**config.mk**
```make
export PLATFORM = asap7
export DESIGN_NAME = pulpino_boot_ctrl
export DESIGN_NICKNAME = d
export VERILOG_FILES = /design/src/rtl/pulpino_boot_ctrl.sv
export SDC_FILE = /design/constraint.sdc
export NUM_CORES = 1
export LEC_CHECK = 0
export BUFFER_PORTS_ARGS = -buffer_cell BUFx2_ASAP7_75t_R
export CAP_MARGIN = 20
export CORE_UTILIZATION = 35
export CORNER = TC
export CTS_BUF_LIST = BUFx4_ASAP7_75t_R BUFx8_ASAP7_75t_R
export DETAILED_ROUTE_END_ITERATION = 16
export PLACE_DENSITY = 0.56
export SYNTH_ARGS = -nofsm -noshare
export SYNTH_HDL_FRONTEND = slang
export SYNTH_SLANG_ARGS = --single-unit
```
**constraint.sdc**
```tcl
# times in ps, capacitances in fF
create_clock -name clk_clk -period 280 [get_ports clk_clk]
set_input_delay 14 -clock clk_clk [delete_from_list [all_inputs] [get_ports clk_clk]]
set_output_delay 14 -clock clk_clk [all_outputs]
set_load 5 [all_outputs]
```
**src/rtl/pulpino_boot_ctrl.sv**
```systemverilog
// pulpino_boot_ctrl
//
// Sequences the core reset of a PULPino-style SoC. Core reset is held
// while any reset request is active and for a fixed time afterwards. It
// is then released, and instruction fetch is enabled a fixed time after
// that. A request can come from the debounced push button, from the
// debug master, or from the optional watchdog.
//
// Ports
//   clk_clk        system clock, everything runs on its rising edge
//   reset_reset_n  synchronous active-low block reset
//   key_n          raw push button, low = pressed (asynchronous)
//   jtag_reset     reset request from the debug master, high = request
//   boot_sel       boot address select switch (asynchronous)
//   wdt_kick       single-cycle watchdog refresh pulse
//   core_reset_n   core reset, low = core held in reset
//   fetch_enable   core instruction fetch enable
//   boot_addr      boot address latched when core reset is released
//   reset_count    completed reset sequences, saturates at 255
//   wdt_fired      sticky flag, set when the watchdog caused a reset
//
// Build option
//   BOOT_CTRL_WATCHDOG_EN  when defined, adds a watchdog that requests a
//                          reset after WDT_CYCLES cycles in RUN without a
//                          kick. When undefined, wdt_kick is ignored and
//                          wdt_fired is tied low.

module pulpino_boot_ctrl #(
    parameter int unsigned HOLD_CYCLES     = 16,
    parameter int unsigned FETCH_DELAY     = 8,
    parameter int unsigned DEBOUNCE_CYCLES = 50000,
    parameter logic [31:0] BOOT_ADDR_0     = 32'h0000_8000,
    parameter logic [31:0] BOOT_ADDR_1     = 32'h0000_0000,
    parameter int unsigned WDT_CYCLES      = 50000000
) (
    input  logic        clk_clk,
    input  logic        reset_reset_n,
    input  logic        key_n,
    input  logic        jtag_reset,
    input  logic        boot_sel,
    input  logic        wdt_kick,
    output logic        core_reset_n,
    output logic        fetch_enable,
    output logic [31:0] boot_addr,
    output logic [7:0]  reset_count,
    output logic        wdt_fired
);

    typedef enum logic [1:0] {
        HOLD    = 2'd0,
        RELEASE = 2'd1,
        RUN     = 2'd2
    } state_e;

    // Terminal counts are "last index" values so the counters only ever
    // need to reach N-1.
    localparam logic [15:0] HOLD_LAST  = 16'(HOLD_CYCLES - 1);
    localparam logic [15:0] FETCH_LAST = 16'(FETCH_DELAY - 1);
    localparam int unsigned DEB_W      = (DEBOUNCE_CYCLES > 1) ? $clog2(DEBOUNCE_CYCLES) : 1;
    localparam logic [DEB_W-1:0] DEB_LAST = DEB_W'(DEBOUNCE_CYCLES - 1);

    state_e            state_q;
    logic [15:0]       cnt_q;
    logic              coreResetN_q;
    logic              fetchEnable_q;
    logic [31:0]       bootAddr_q;
    logic [7:0]        resetCount_q;

    logic              keySync1_q, keySync2_q;
    logic              bootSelSync1_q, bootSelSync2_q;
    logic              keyDeb_q, keyDeb_d;
    logic [DEB_W-1:0]  debCnt_q, debCnt_d;

    logic              wdtExpire;
    logic              req;

    // Two-flop synchronizers for the asynchronous button and switch.
    // They come out of reset showing "button released" and "select 0".
    always_ff @(posedge clk_clk) begin
        if (!reset_reset_n) begin
            keySync1_q     <= 1'b1;
            keySync2_q     <= 1'b1;
            bootSelSync1_q <= 1'b0;
            bootSelSync2_q <= 1'b0;
        end else begin
            keySync1_q     <= key_n;
            keySync2_q     <= keySync1_q;
            bootSelSync1_q <= boot_sel;
            bootSelSync2_q <= bootSelSync1_q;
        end
    end

    // Debounce: count consecutive cycles where the synchronized key
    // disagrees with the accepted level. Any agreeing cycle restarts the
    // count; the level flips on the DEBOUNCE_CYCLES-th disagreeing cycle.
    always_comb begin
        keyDeb_d = keyDeb_q;
        debCnt_d = '0;
        if (keySync2_q != keyDeb_q) begin
            if (debCnt_q == DEB_LAST) begin
                keyDeb_d = keySync2_q;
            end else begin
                debCnt_d = debCnt_q + DEB_W'(1);
            end
        end
    end

    // Debounce state registers.
    always_ff @(posedge clk_clk) begin
        if (!reset_reset_n) begin
            keyDeb_q <= 1'b1;
            debCnt_q <= '0;
        end else begin
            keyDeb_q <= keyDeb_d;
            debCnt_q <= debCnt_d;
        end
    end

`ifdef BOOT_CTRL_WATCHDOG_EN
    localparam int unsigned WDT_W = (WDT_CYCLES > 1) ? $clog2(WDT_CYCLES) : 1;
    localparam logic [WDT_W-1:0] WDT_LAST = WDT_W'(WDT_CYCLES - 1);

    logic [WDT_W-1:0] wdtCnt_q, wdtCnt_d;
    logic             wdtFired_q;

    // The watchdog only ages while the core is running. A kick, the
    // expiry itself, or any time outside RUN returns it to zero, so every
    // stay in RUN starts with a fresh timeout. Expiry is a one-cycle
    // request because the FSM leaves RUN on the following edge.
    assign wdtExpire = (state_q == RUN) && !wdt_kick && (wdtCnt_q == WDT_LAST);

    always_comb begin
        wdtCnt_d = '0;
        if ((state_q == RUN) && !wdt_kick && !wdtExpire) begin
            wdtCnt_d = wdtCnt_q + WDT_W'(1);
        end
    end

    // Watchdog counter and the sticky flag that only block reset clears.
    always_ff @(posedge clk_clk) begin
        if (!reset_reset_n) begin
            wdtCnt_q   <= '0;
            wdtFired_q <= 1'b0;
        end else begin
            wdtCnt_q   <= wdtCnt_d;
            wdtFired_q <= wdtFired_q | wdtExpire;
        end
    end

    assign wdt_fired = wdtFired_q;
`else
    logic unusedWdtKick;

    assign unusedWdtKick = wdt_kick;
    assign wdtExpire     = 1'b0;
    assign wdt_fired     = 1'b0;
`endif

    assign req = ~keyDeb_q | jtag_reset | wdtExpire;

    // Reset sequencer. cnt_q counts request-free cycles in HOLD and then
    // cycles in RELEASE. Outputs are registered here, so they move on the
    // same edge as the state. The boot address is sampled only on the
    // HOLD->RELEASE edge so the switch cannot move the core under its feet.
    always_ff @(posedge clk_clk) begin
        if (!reset_reset_n) begin
            state_q       <= HOLD;
            cnt_q         <= '0;
            coreResetN_q  <= 1'b0;
            fetchEnable_q <= 1'b0;
            bootAddr_q    <= BOOT_ADDR_0;
            resetCount_q  <= '0;
        end else begin
            case (state_q)
                HOLD: begin
                    if (req) begin
                        cnt_q <= '0;
                    end else if (cnt_q == HOLD_LAST) begin
                        state_q      <= RELEASE;
                        cnt_q        <= '0;
                        coreResetN_q <= 1'b1;
                        bootAddr_q   <= bootSelSync2_q ? BOOT_ADDR_1 : BOOT_ADDR_0;
                    end else begin
                        cnt_q <= cnt_q + 16'd1;
                    end
                end
                RELEASE: begin
                    if (req) begin
                        state_q      <= HOLD;
                        cnt_q        <= '0;
                        coreResetN_q <= 1'b0;
                    end else if (cnt_q == FETCH_LAST) begin
                        state_q       <= RUN;
                        cnt_q         <= '0;
                        fetchEnable_q <= 1'b1;
                        if (resetCount_q != 8'hFF) begin
                            resetCount_q <= resetCount_q + 8'd1;
                        end
                    end else begin
                        cnt_q <= cnt_q + 16'd1;
                    end
                end
                RUN: begin
                    if (req) begin
                        state_q       <= HOLD;
                        cnt_q         <= '0;
                        coreResetN_q  <= 1'b0;
                        fetchEnable_q <= 1'b0;
                    end
                end
                default: begin
                    state_q       <= HOLD;
                    cnt_q         <= '0;
                    coreResetN_q  <= 1'b0;
                    fetchEnable_q <= 1'b0;
                end
            endcase
        end
    end

    assign core_reset_n = coreResetN_q;
    assign fetch_enable = fetchEnable_q;
    assign boot_addr    = bootAddr_q;
    assign reset_count  = resetCount_q;

endmodule

```
# Word level (Yosys, flattened, before mapping)
# Index checks and enable logic that the tools add are counted.
[classes]
addsub = 3
n_eq_ne = 14
mux = 20
bitwise = 6
n_reduce_logical = 9
[ops]
columns = ["operator", "n"]
rows = [
  ["$mux W16", 6],
  ["$pmux W16 S3", 1],
  ["$add A16 B1 Y16 const B", 2],
  ["$eq A16 B16 Y1 const B", 1],
  ["$eq A16 B3 Y1 const B", 1],
  ["$eq A16 B4 Y1 const B", 1],
  ["$reduce_and A4 Y1", 3],
  ["$mux W2", 5],
  ["$ne A2 B2 Y1 const B", 5],
  ["$add A8 B1 Y8 const B", 1],
  ["$ne A8 B8 Y1 const B", 1],
  ["$pmux W2 S3", 1],
  ["$reduce_and A3 Y1", 2],
  ["$mux W1", 5],
  ["$not A1 Y1", 5],
  ["$ne A3 B3 Y1 const B", 1],
  ["$pmux W1 S3", 1],
  ["$reduce_or A3 Y1", 1],
  ["$eq A2 B1 Y1 const B", 1],
  ["$eq A2 B2 Y1 const B", 1],
  ["$logic_not A2 Y1", 1],
  ["$ne A2 B1 Y1 const B", 1],
  ["$pmux W1 S2", 1],
  ["$reduce_and A2 Y1", 1],
  ["other kinds (3)", 3],
]
[word_totals]
reg_bits = 81
out_inout_bits = 43
word_cells = 64

# Longest topological paths before layout
# Gate-level depths: netlist (run 1).
[logic_depth]
depth_word = 4
depth_mapped = 6
mapped_depth_nobuf = 5

# Least setup slack after synthesis (run 1)
# Ideal clock, no wire load.
[synth_timing]
path_type = "register to register"
from = "register debCnt_q[0]"
to = "register debCnt_q[15]"
arrival_ps = 269.6
t_required_ps = 265.1
path_slack_ps = -4.5
path_stages_with_launch = 6
period_less_slack_ps = 284.5
cell_sequence = "DFFHQNx1 OR4x2 OR4x2 OR5x1 XNOR2x1 AND2x4"
[synth_via]
elab_chain_cells = 2
[synth_lines]
columns = ["item", "line_no", "rtl"]
rows = [
  ["start, declared", "72", "logic [DEB_W-1:0] debCnt_q, debCnt_d;"],
  ["start signal, assigned", "115", "debCnt_q <= debCnt_d;"],
  ["parallel branches: the longest is 2 deep, another holds $add A16 B1 Y16", "-", ""],
]
# Parallel ways; which one is timed is not known.
# A chain may end at the register's enable or synchronous reset.

# Worst setup path in the final report (run 1)
[layout_timing]
from = "register cnt_q[13]"
to = "register resetCount_q[2] (netlist: reset_count[2])"
[layout_via]
elab_chain_cells = 2
[layout_lines]
columns = ["item", "line_no", "rtl"]
rows = [
  ["start, declared", "63", "logic [15:0] cnt_q;"],
  ["start signal, assigned", "184", "cnt_q <= cnt_q + 16'd1;"],
  ["start signal, assigned", "200", "cnt_q <= cnt_q + 16'd1;"],
  ["$eq A16 B3 Y1", "192", "end else if (cnt_q == FETCH_LAST) begin"],
  ["$reduce_and A4 Y1 (no line)", "-", ""],
  ["end signal, assigned", "197", "resetCount_q <= resetCount_q + 8'd1;"],
  ["end, declared", "67", "logic [7:0] resetCount_q;"],
]
# Every way passes these cells.

==> flow_summary.toml, run 1 <==
[floorplan]
coreArea_um2 = 96.6
dieArea_um2 = 143
die_w_um = 12.0
start_util_pct = 36.1
core.rowCount = 36
ios = 49
die_y_um = 12.0

[clock_network]
cts_htree_levels = 2
cts_root_buf = "BUFx4"
clkLatencyLatePin_ps = 56
clk_pin_slew_ps = 25
clock_path_buffers = 2
cts_resized = 0
cts_tree = "built"
clock-sinks = 50
cts_inserted_buffers = 5

[setup_path]
required_ps = 335
crit_type = "register to register"
critPathSlowestCell = "DFFHQNx1"
cp_max_fo = 4
worst_setup_path_start_kind = "register"
endpoint_kind = "register"
worstPathCellList = "AND4x1, AND5x1, BUFx3, AND4x1, XNOR2x2, AND2x2"
cp_common_cell = "AND4x1"
arrival_ps = 321
max_stage_delay_ps = 59

[sta]
post-route-min-period_ps = 266
worstMarginPinSlew_ps = 65.0
rsz0062_at_grt = "no"
fin_crit_sh_pct = 95.1
fin_skew_ps = 2.89
max_freq_mhz = 3760
slew_headroom_pct = 79.7
setup_viol = 0
hold_viol_final = 0
maxSlewViolCount = 0
tns_ps = 0

[synthesis]
ys_seq_area_share_pct = 41.8
ys_seq_elements = 50
syn_inst = 273
ys.flop_type = "DFFHQNx1"
synthesis.area_um2 = 34.8
synth_top_cells_by_area = "DFFHQNx1 42%, BUFx2 7.7%, AND3x1 7.0%"
synth_top_cell_by_area = "DFFHQNx1"
synth_cell_type_count = 31
synth_top_area_share_pct = 41.8
async_flop_share_pct = 0
ys_warn_count = 1
syn_area_per_cell_um2 = 0.128

[power]
p_leak_uw = 0.0406
vdd_drop_max_mv = 2.32
power_density_nw_per_um2 = 8350

[drt]
routed_wl_um = 533
drt-initial-drc-count = 46
vias = 2300
detail_route.first_pass.iterations = 2
drt_drc_violations_left = 0
viasPerCell = 5.64
post_drt_wl_per_cell_um = 1.31
antenna_left = 0

[cells_and_area]
layout-drive-gt1-share_pct = 34.2
syn2layout_area_growth_pct = 18.8
diodes = 0
finish.utilization_pct = 42.9
fillers = 512
nets = 342

[global_routing]
gr-total-overflow = 0
grt_pass1_vias = 2242
grt_usage_pct = 4.72
grt_first_pass_wirelength_um = 938
grt_max_degree = 14

[min_path]
hp-class = "primary input to register"

[place]
place.gp.congestion = 0.498
port_buffers = 15
dp_hpwl_um = 417

[outcome]
status = "completed"

[flow_run]
drv_cap = 0
through the flow:
stage / instance area (um^2) / total power [uW] / setup WS (ps) / std cells / hold WS (ps)
after floorplan: 36.2 / 250 / -2.85 / 304 / 20.0
after global placement: 39.9 / 245 / 7.52 / 391 / 39.1
after detailed placement: 39.9 / 245 / 6.67 / 391 / 39.4
after CTS: 41.2 / 348 / 1.27 / 406 / 9.35
after global routing: 41.4 / 355 / 3.90 / 408 / 8.94
final: 41.4 / 346 / 13.7 / 408 / 10.3
logic make-up after synthesis:
logic type                 after synthesis  share of synthesized area (%)
DFF                                     50                           41.8
other                                    1                          0.126
AOI/OAI and AO/OA                       32                           10.7
buffers and inverters                   61                           10.9
xor gates and xnor gates                10                           4.64
and+or+nand+nor                        118                           31.5
adders and majority gates                1                          0.377
flip-flops by register name (all words and copies together), names as in the netlist, 2 cells and up:
register and cells:
cnt_q 16, debCnt_q 16, reset_count 8, state_q 2
cells in the mapped netlist, types with 2 or more instances:
library cell	n
DFFHQNx1	50
OA211x2	5
AND2x2	15
AND3x1	28
XOR2x2	6
INVx1	23
XNOR2x2	3
OR4x2	3
OAI21x1	14
OR4x1	6
OR3x1	14
OR5x1	2
NAND2x1	21
OR2x2	8
AO21x1	6
NOR3x1	2
AOI21x1	3
BUFx2	37
NOR2x1	6
AND4x1	10
what timing repair did:
action                                  4_1_cts  5_1_grt
endpoints found under the hold margin         5        0
hold buffers                                  8        0
setup buffers                                 0        2
endpoints found under the setup margin        0       11
cell usage in the layout, fill, tap and decap left out:
| master | n |
|---|---|
| MAJx2 | 1 |
| OR3x1 | 14 |
| BUFx3 | 40 |
| AND2x2 | 15 |
| AND3x1 | 28 |
| OR4x1 | 6 |
| XNOR2x1 | 1 |
| AOI21x1 | 3 |
| NAND2x1 | 21 |
| TIELOx1 | 32 |
| NOR3x1 | 2 |
| OA21x2 | 1 |
| AO31x2 | 1 |
| XNOR2x2 | 3 |
| AND4x1 | 10 |
| AOI211x1 | 1 |
| BUFx4 | 7 |
| OAI21x1 | 14 |
| DFFHQNx1 | 50 |
| XOR2x2 | 6 |
| AO21x1 | 6 |
| AND2x4 | 1 |
| INVx1 | 23 |
| OR2x4 | 1 |
| AO32x1 | 1 |
| OA211x2 | 5 |
| BUFx2 | 23 |
| NOR2x1 | 6 |
| OR4x2 | 3 |
| OR2x2 | 8 |
| OR5x1 | 2 |
| AND5x1 | 1 |
final timing paths:
path,cells past startpoint,to,startpoint,slack [ps]
max,6,reset_count[2]$_SDFFE_PN0P_,cnt_q[13]$_SDFFE_PN0P_,14
min,4,keySync1_q$_SDFF_PN1_,key_n,10
max reg2reg,6,reset_count[2]$_SDFFE_PN0P_,cnt_q[13]$_SDFFE_PN0P_,14
min reg2reg,1,bootSelSync2_q$_SDFF_PN0_,bootSelSync1_q$_SDFF_PN0_,46
layer usage:
| layer | wire [um] | global-route usage (%) |
|---|---|---|
| M2 | 239 | 11.2 |
| M3 | 249 | 9.20 |
| M4 | 26 | 1.38 |
| M5 | 17 | 1.23 |
| M6 | 0 | 0 |
| M7 | 0 | 0 |
critical path, delay by kind of cell (launching register included):
family	cells	cell delay [ps]
buf+inv	1	26
simple gates	4	141
flops	1	59
xor+xnor	1	37
layout make-up:
cell class                      instances  area, um^2  share of cell area (%)
Timing Repair Buffer                   63        5.18                    12.5
Clock buffer                            7       0.714                    1.73
Sequential cell                        50        14.6                    35.2
Multi-Input combinational cell        161        16.4                    39.7
Tap cell                               72        2.10                    5.07
Tie cell                               32        1.40                    3.38
Inverter                               23        1.01                    2.43
power breakdown:
group	internal [uW]	switching (uW)	leakage [uW]
sequential	211	0.743	0.0109
clock	45.2	61.5	0.000836
combinational	6.42	20.9	0.0288
No activity file was read; power rests on OpenSTA's default activity.
==> run 2: changes to the inputs <==
Settings changed: PLACE_DENSITY 0.56 to unset, PLACE_DENSITY_LB_ADDON set to 0.08.
==> run 2 against run 1 <==
  * Clock-buffer cell count down 2
  * Sequential power is essentially flat
  * Sequential share of layout area about the same
  * Register-to-register slack lost 2 ps
  * Worst setup slack worse by 1.5 ps
  * Core utilization increased by 0.060 points
  * Final area grew 0.14%
  * Largest cell class unchanged
==> flow_summary.toml, run 2 (same netlist as run 1, synthesis figures left out) <==
[outcome]
status = "completed"

[drt]
drt_drc_violations_left = 0
route.m3.wl_um = 246
m2_length_um = 262
drt-initial-drc-count = 63
post_drt_wl_per_cell_um = 1.37
antenna_left = 0
vias = 2274
wl_m4_um = 36
routed_wl_um = 562
viasPerCell = 5.56
detail_route.first_pass.iterations = 3

[floorplan]
dieArea_um2 = 143
ios = 49
core.rowCount = 36
die_y_um = 12.0
coreArea_um2 = 96.6
start_util_pct = 36.1
die_w_um = 12.0

[sta]
post-route-min-period_ps = 268
whs_ps = 0.974
maxSlewViolCount = 0
fin_skew_ps = 3.99
slew_headroom_pct = 82.3
rsz0062_at_grt = "no"
worstMarginPinSlew_ps = 56.8
fin_crit_sh_pct = 95.6
setup_viol = 0
max_freq_mhz = 3730
setup_ws_ps = 12.2
hold_viol_final = 0

[place]
place_ws_ps = 6.63
place.gp.congestion = 0.501
place_area_um2 = 40.1
port_buffers = 15
dp_hpwl_um = 439
place_inst = 393

[cells_and_area]
layout-drive-gt1-share_pct = 34.4
finish.utilization_pct = 42.9
diodes = 0
final_common_cell = "DFFHQNx1"
syn2layout_area_growth_pct = 19.0
final_cell_area_um2 = 41.5
most-common-layout-cells = "50 x DFFHQNx1, 41 x BUFx3, 32 x TIELOx1"
final_cell_count_no_fill = 409
fillers = 534
nets = 342

[setup_path]
cp_max_fo = 3
worst_setup_path_start_kind = "register"
endpoint_kind = "register"
arrival_ps = 316
rrSetupSlack_ps = 12
required_ps = 328
crit_type = "register to register"

[min_path]
hp-class = "primary input to register"

[flow_run]
drv_cap = 0

[global_routing]
grt_max_degree = 17
gr-total-overflow = 0
grt_first_pass_wirelength_um = 972
grt_usage_pct = 5.02
grt_pass1_vias = 2206

[clock_network]
cts_htree_levels = 2
cts_tree = "built"
clkLatencyLatePin_ps = 59
cts_inserted_buffers = 5
cts_resized = 0
clk_pin_slew_ps = 29
clock_path_buffers = 2
clock-sinks = 50
cts_root_buf = "BUFx4"

[power]
vdd_drop_max_mv = 2.65
power_density_nw_per_um2 = 8410
p_leak_uw = 0.0409
==> run 2: cell count changes in the layout (fill, tap and decap cells not counted), sizes merged <==
cell	previous run	this run
BUF	70	68
INV	23	26
==> run 2: through the flow <==
stage          TNS, ps  total power (uW)
3_5_place_dp         0               246
2_1_floorplan    -3.23               250
5_1_grt              0               360
4_1_cts              0               352
3_3_place_gp         0               246
6_report             0               349
==> run 2: layer usage <==
metal  track usage [%]  vias to the layer above  part of all wire (%)
M4                1.85                       25                   6.4
M7                   0                        -                     0
M2                12.2                     1197                    47
M5                1.37                        0                   3.0
M6                   0                        0                     0
M3                9.18                       70                    44
M1                   -                      982                     -
==> run 2: final timing paths <==
path / startpoint / end / depth (start not counted)
setup / recovery: cnt_q[5]$_SDFFE_PN0P_ / cnt_q[12]$_SDFFE_PN0P_ / 6
hold / removal: reset_reset_n / reset_count[1]$_SDFFE_PN0P_ / 3
setup reg to reg: cnt_q[5]$_SDFFE_PN0P_ / cnt_q[12]$_SDFFE_PN0P_ / 6
hold reg to reg: keySync1_q$_SDFF_PN1_ / keySync2_q$_SDFF_PN1_ / 1
==> run 2: what timing repair did <==
| action | in CTS | in global routing |
|---|---|---|
| endpoints found under the setup margin | 0 | 11 |
| hold endpoints to repair | 10 | 1 |
| hold buffers | 6 | 1 |
| setup buffers | 0 | 1 |
==> run 2: critical path, cell delays in order, from the launching register on <==
cell	delay, ps
DFFHQNx1	58
BUFx3	24
OR3x1	36
OR4x1	47
OR4x1	51
OAI21x1	15
OA211x2	27
==> run 2: power breakdown <==
part / switching (uW) / leakage (uW) / internal [uW]
clock network: 72.6 / 0.000878 / 37.6
logic: 20.8 / 0.0290 / 6.11
registers: 0.760 / 0.0109 / 211
total: 94.2 / 0.0409 / 254
==> run 2: cell type report <==
| type | count | area, um^2 | area share (%) |
|---|---|---|---|
| Clock buffer | 5 | 0.510 | 1.23 |
| Clock inverter | 3 | 0.248 | 0.598 |
| Inverter | 23 | 1.01 | 2.43 |
| Multi-Input combinational cell | 161 | 16.4 | 39.6 |
| Sequential cell | 50 | 14.6 | 35.2 |
| Tap cell | 72 | 2.10 | 5.06 |
| Tie cell | 32 | 1.40 | 3.38 |
| Timing Repair Buffer | 63 | 5.19 | 12.5 |
==> run 3: changes to the inputs <==
Settings changed: CTS_BUF_LIST BUFx4_ASAP7_75t_R BUFx8_ASAP7_75t_R to BUFx4_ASAP7_75t_R, PLACE_DENSITY_LB_ADDON 0.08 to 0.15.
==> run 3 against run 2 <==
  * Clock skew fell by 0.25 ps
  * Final area decreased by 0.11%
  * Critical path depth stayed put
  * Global-route usage fell by 0.12 points
  * Power is 0.99% lower
  * Clock power barely moved
  * Largest power group unchanged
  * Highest routed layer unchanged
==> flow_summary.toml, run 3 (same netlist as run 1, synthesis figures left out) <==
[global_routing]
grt_use_m4_pct = 1.52
grt_busiest_layer = "M2"
grt_pass1_vias = 2272
use_m2_pct = 11.2
m3_usage_pct = 9.58
grt_usage_pct = 4.90
gr-total-overflow = 0
grt_max_degree = 15
grt_first_pass_wirelength_um = 962

[sta]
max_freq_mhz = 3700
post-route-min-period_ps = 270
hold_viol_final = 0
setup_viol = 0
worstMarginPinSlew_ps = 73.6
whs_ps = 8.92
fin_skew_ps = 3.74
slew_headroom_pct = 77.0
maxSlewViolCount = 0
fin_crit_sh_pct = 96.6
setup_ws_ps = 9.52
tns_ps = 0

[drt]
routed_wl_um = 550
antenna_left = 0
drt_drc_violations_left = 0
detail_route.first_pass.iterations = 2
vias = 2310
post_drt_wl_per_cell_um = 1.34
drt-initial-drc-count = 12
viasPerCell = 5.65

[setup_path]
cp_common_cell = "AND4x1"
max_stage_delay_ps = 59
worst_setup_path_start_kind = "register"
arrival_ps = 326
critPathSlowestCell = "DFFHQNx1"
cp_max_fo = 7
path_buf_inv = 1
cp.depth = 6
rrSetupSlack_ps = 10
crit_family = "simple AND/OR/NAND/NOR gates"
r2r_cells = 6
crit_type = "register to register"
r2r_start = "cnt_q[10]$_SDFFE_PN0P_"
required_ps = 336
worstPathCellList = "AND4x1, AND4x1, AND3x1, AOI211x1, BUFx3, AND2x2"
r2r-end = "cnt_q[5]$_SDFFE_PN0P_"
endpoint_kind = "register"

[flow_run]
drv_cap = 0

[clock_network]
cts_inserted_buffers = 5
cts_htree_levels = 2
cts_root_buf = "BUFx4"
clk_pin_slew_ps = 27
cts_tree = "built"
clock_path_buffers = 2
clkLatencyLatePin_ps = 58
clock-sinks = 50

[min_path]
min_to = "keySync1_q$_SDFF_PN1_"
min_from = "key_n"
hp-class = "primary input to register"
hold_depth = 4

[floorplan]
die_w_um = 12.0
start_util_pct = 36.1
dieArea_um2 = 143
die_y_um = 12.0
ios = 49
coreArea_um2 = 96.6
core.rowCount = 36

[cells_and_area]
final_common_cell = "DFFHQNx1"
final_cell_count_no_fill = 409
layout-drive-gt1-share_pct = 34.4
diodes = 0
ff_latch_area_um2 = 14.6
finish.utilization_pct = 42.9
syn2layout_area_growth_pct = 18.9
multi_input_area_um2 = 16.4
fillers = 533
nets = 342
most-common-layout-cells = "50 x DFFHQNx1, 40 x BUFx3, 32 x TIELOx1"

[place]
place_inst = 392
place_ws_ps = 9.95
dp_hpwl_um = 421
port_buffers = 15
place.gp.congestion = 0.502

[power]
p_leak_uw = 0.0408
vdd_drop_max_mv = 2.54
power_density_nw_per_um2 = 8330

[outcome]
status = "completed"
==> run 3: changes by cell type in the layout (fill, tap and decap cells not counted) <==
cell,change
INVx3,-1
BUFx3,-1
INVx4,-2
INVx2,+2
BUFx4,+1
BUFx2,+1
==> run 3: worst register-to-register path: cells and delay by family (launching register included) <==
family,cells,stage delay (ps)
buf+inv,1,40
flops,1,59
compound gates,1,42
simple gates,4,128
==> run 3: per-layer routing <==
metal	share of wire [%]	wire length (um)	up-vias
M1	-	-	982
M2	45	246	1204
M3	46	254	89
M4	5.3	29	35
M5	3.3	18	0
M6	0	0	0
M7	0	0	-
==> run 3: layout make-up <==
class,count,area share (%)
Multi-Input combinational cell,161,39.7
Sequential cell,50,35.2
Timing Repair Buffer,63,12.5
Tap cell,72,5.07
Tie cell,32,3.38
Inverter,23,2.43
Clock buffer,6,1.48
Clock inverter,2,0.282
==> run 3: how the worst max path moves through the flow <==
stage | end | start | slack, ps
after detailed placement | reset_count[4]$_SDFFE_PN0P_ | cnt_q[15]$_SDFFE_PN0P_ | 10
after global routing | cnt_q[5]$_SDFFE_PN0P_ | cnt_q[12]$_SDFFE_PN0P_ | -0.7
after CTS | cnt_q[5]$_SDFFE_PN0P_ | cnt_q[14]$_SDFFE_PN0P_ | 8
final | cnt_q[5]$_SDFFE_PN0P_ | cnt_q[10]$_SDFFE_PN0P_ | 10
after global placement | reset_count[5]$_SDFFE_PN0P_ | cnt_q[15]$_SDFFE_PN0P_ | 11
after floorplan | debCnt_q[15]$_SDFF_PP0_ | debCnt_q[0]$_SDFF_PP0_ | -3
==> run 3: timing repair <==
item	4_1_cts	5_1_grt
hold buffers	8	0
resized for setup	0	0
endpoints found under the hold margin	7	0
endpoints found under the setup margin	0	3
setup buffers	0	1
==> run 3: per-stage QoR <==
stage | instance area [um^2] | power (uW)
floorplan | 36.2 | 250
global placement | 40.0 | 245
detailed placement | 40.0 | 245
CTS | 41.3 | 348
global route | 41.4 | 355
finish | 41.4 | 345
==> run 3: power by group <==
part | switching (uW) | internal (uW)
Combinational | 20.9 | 5.91
Clock | 66.1 | 40.7
Sequential | 0.736 | 211
Total | 87.7 | 257
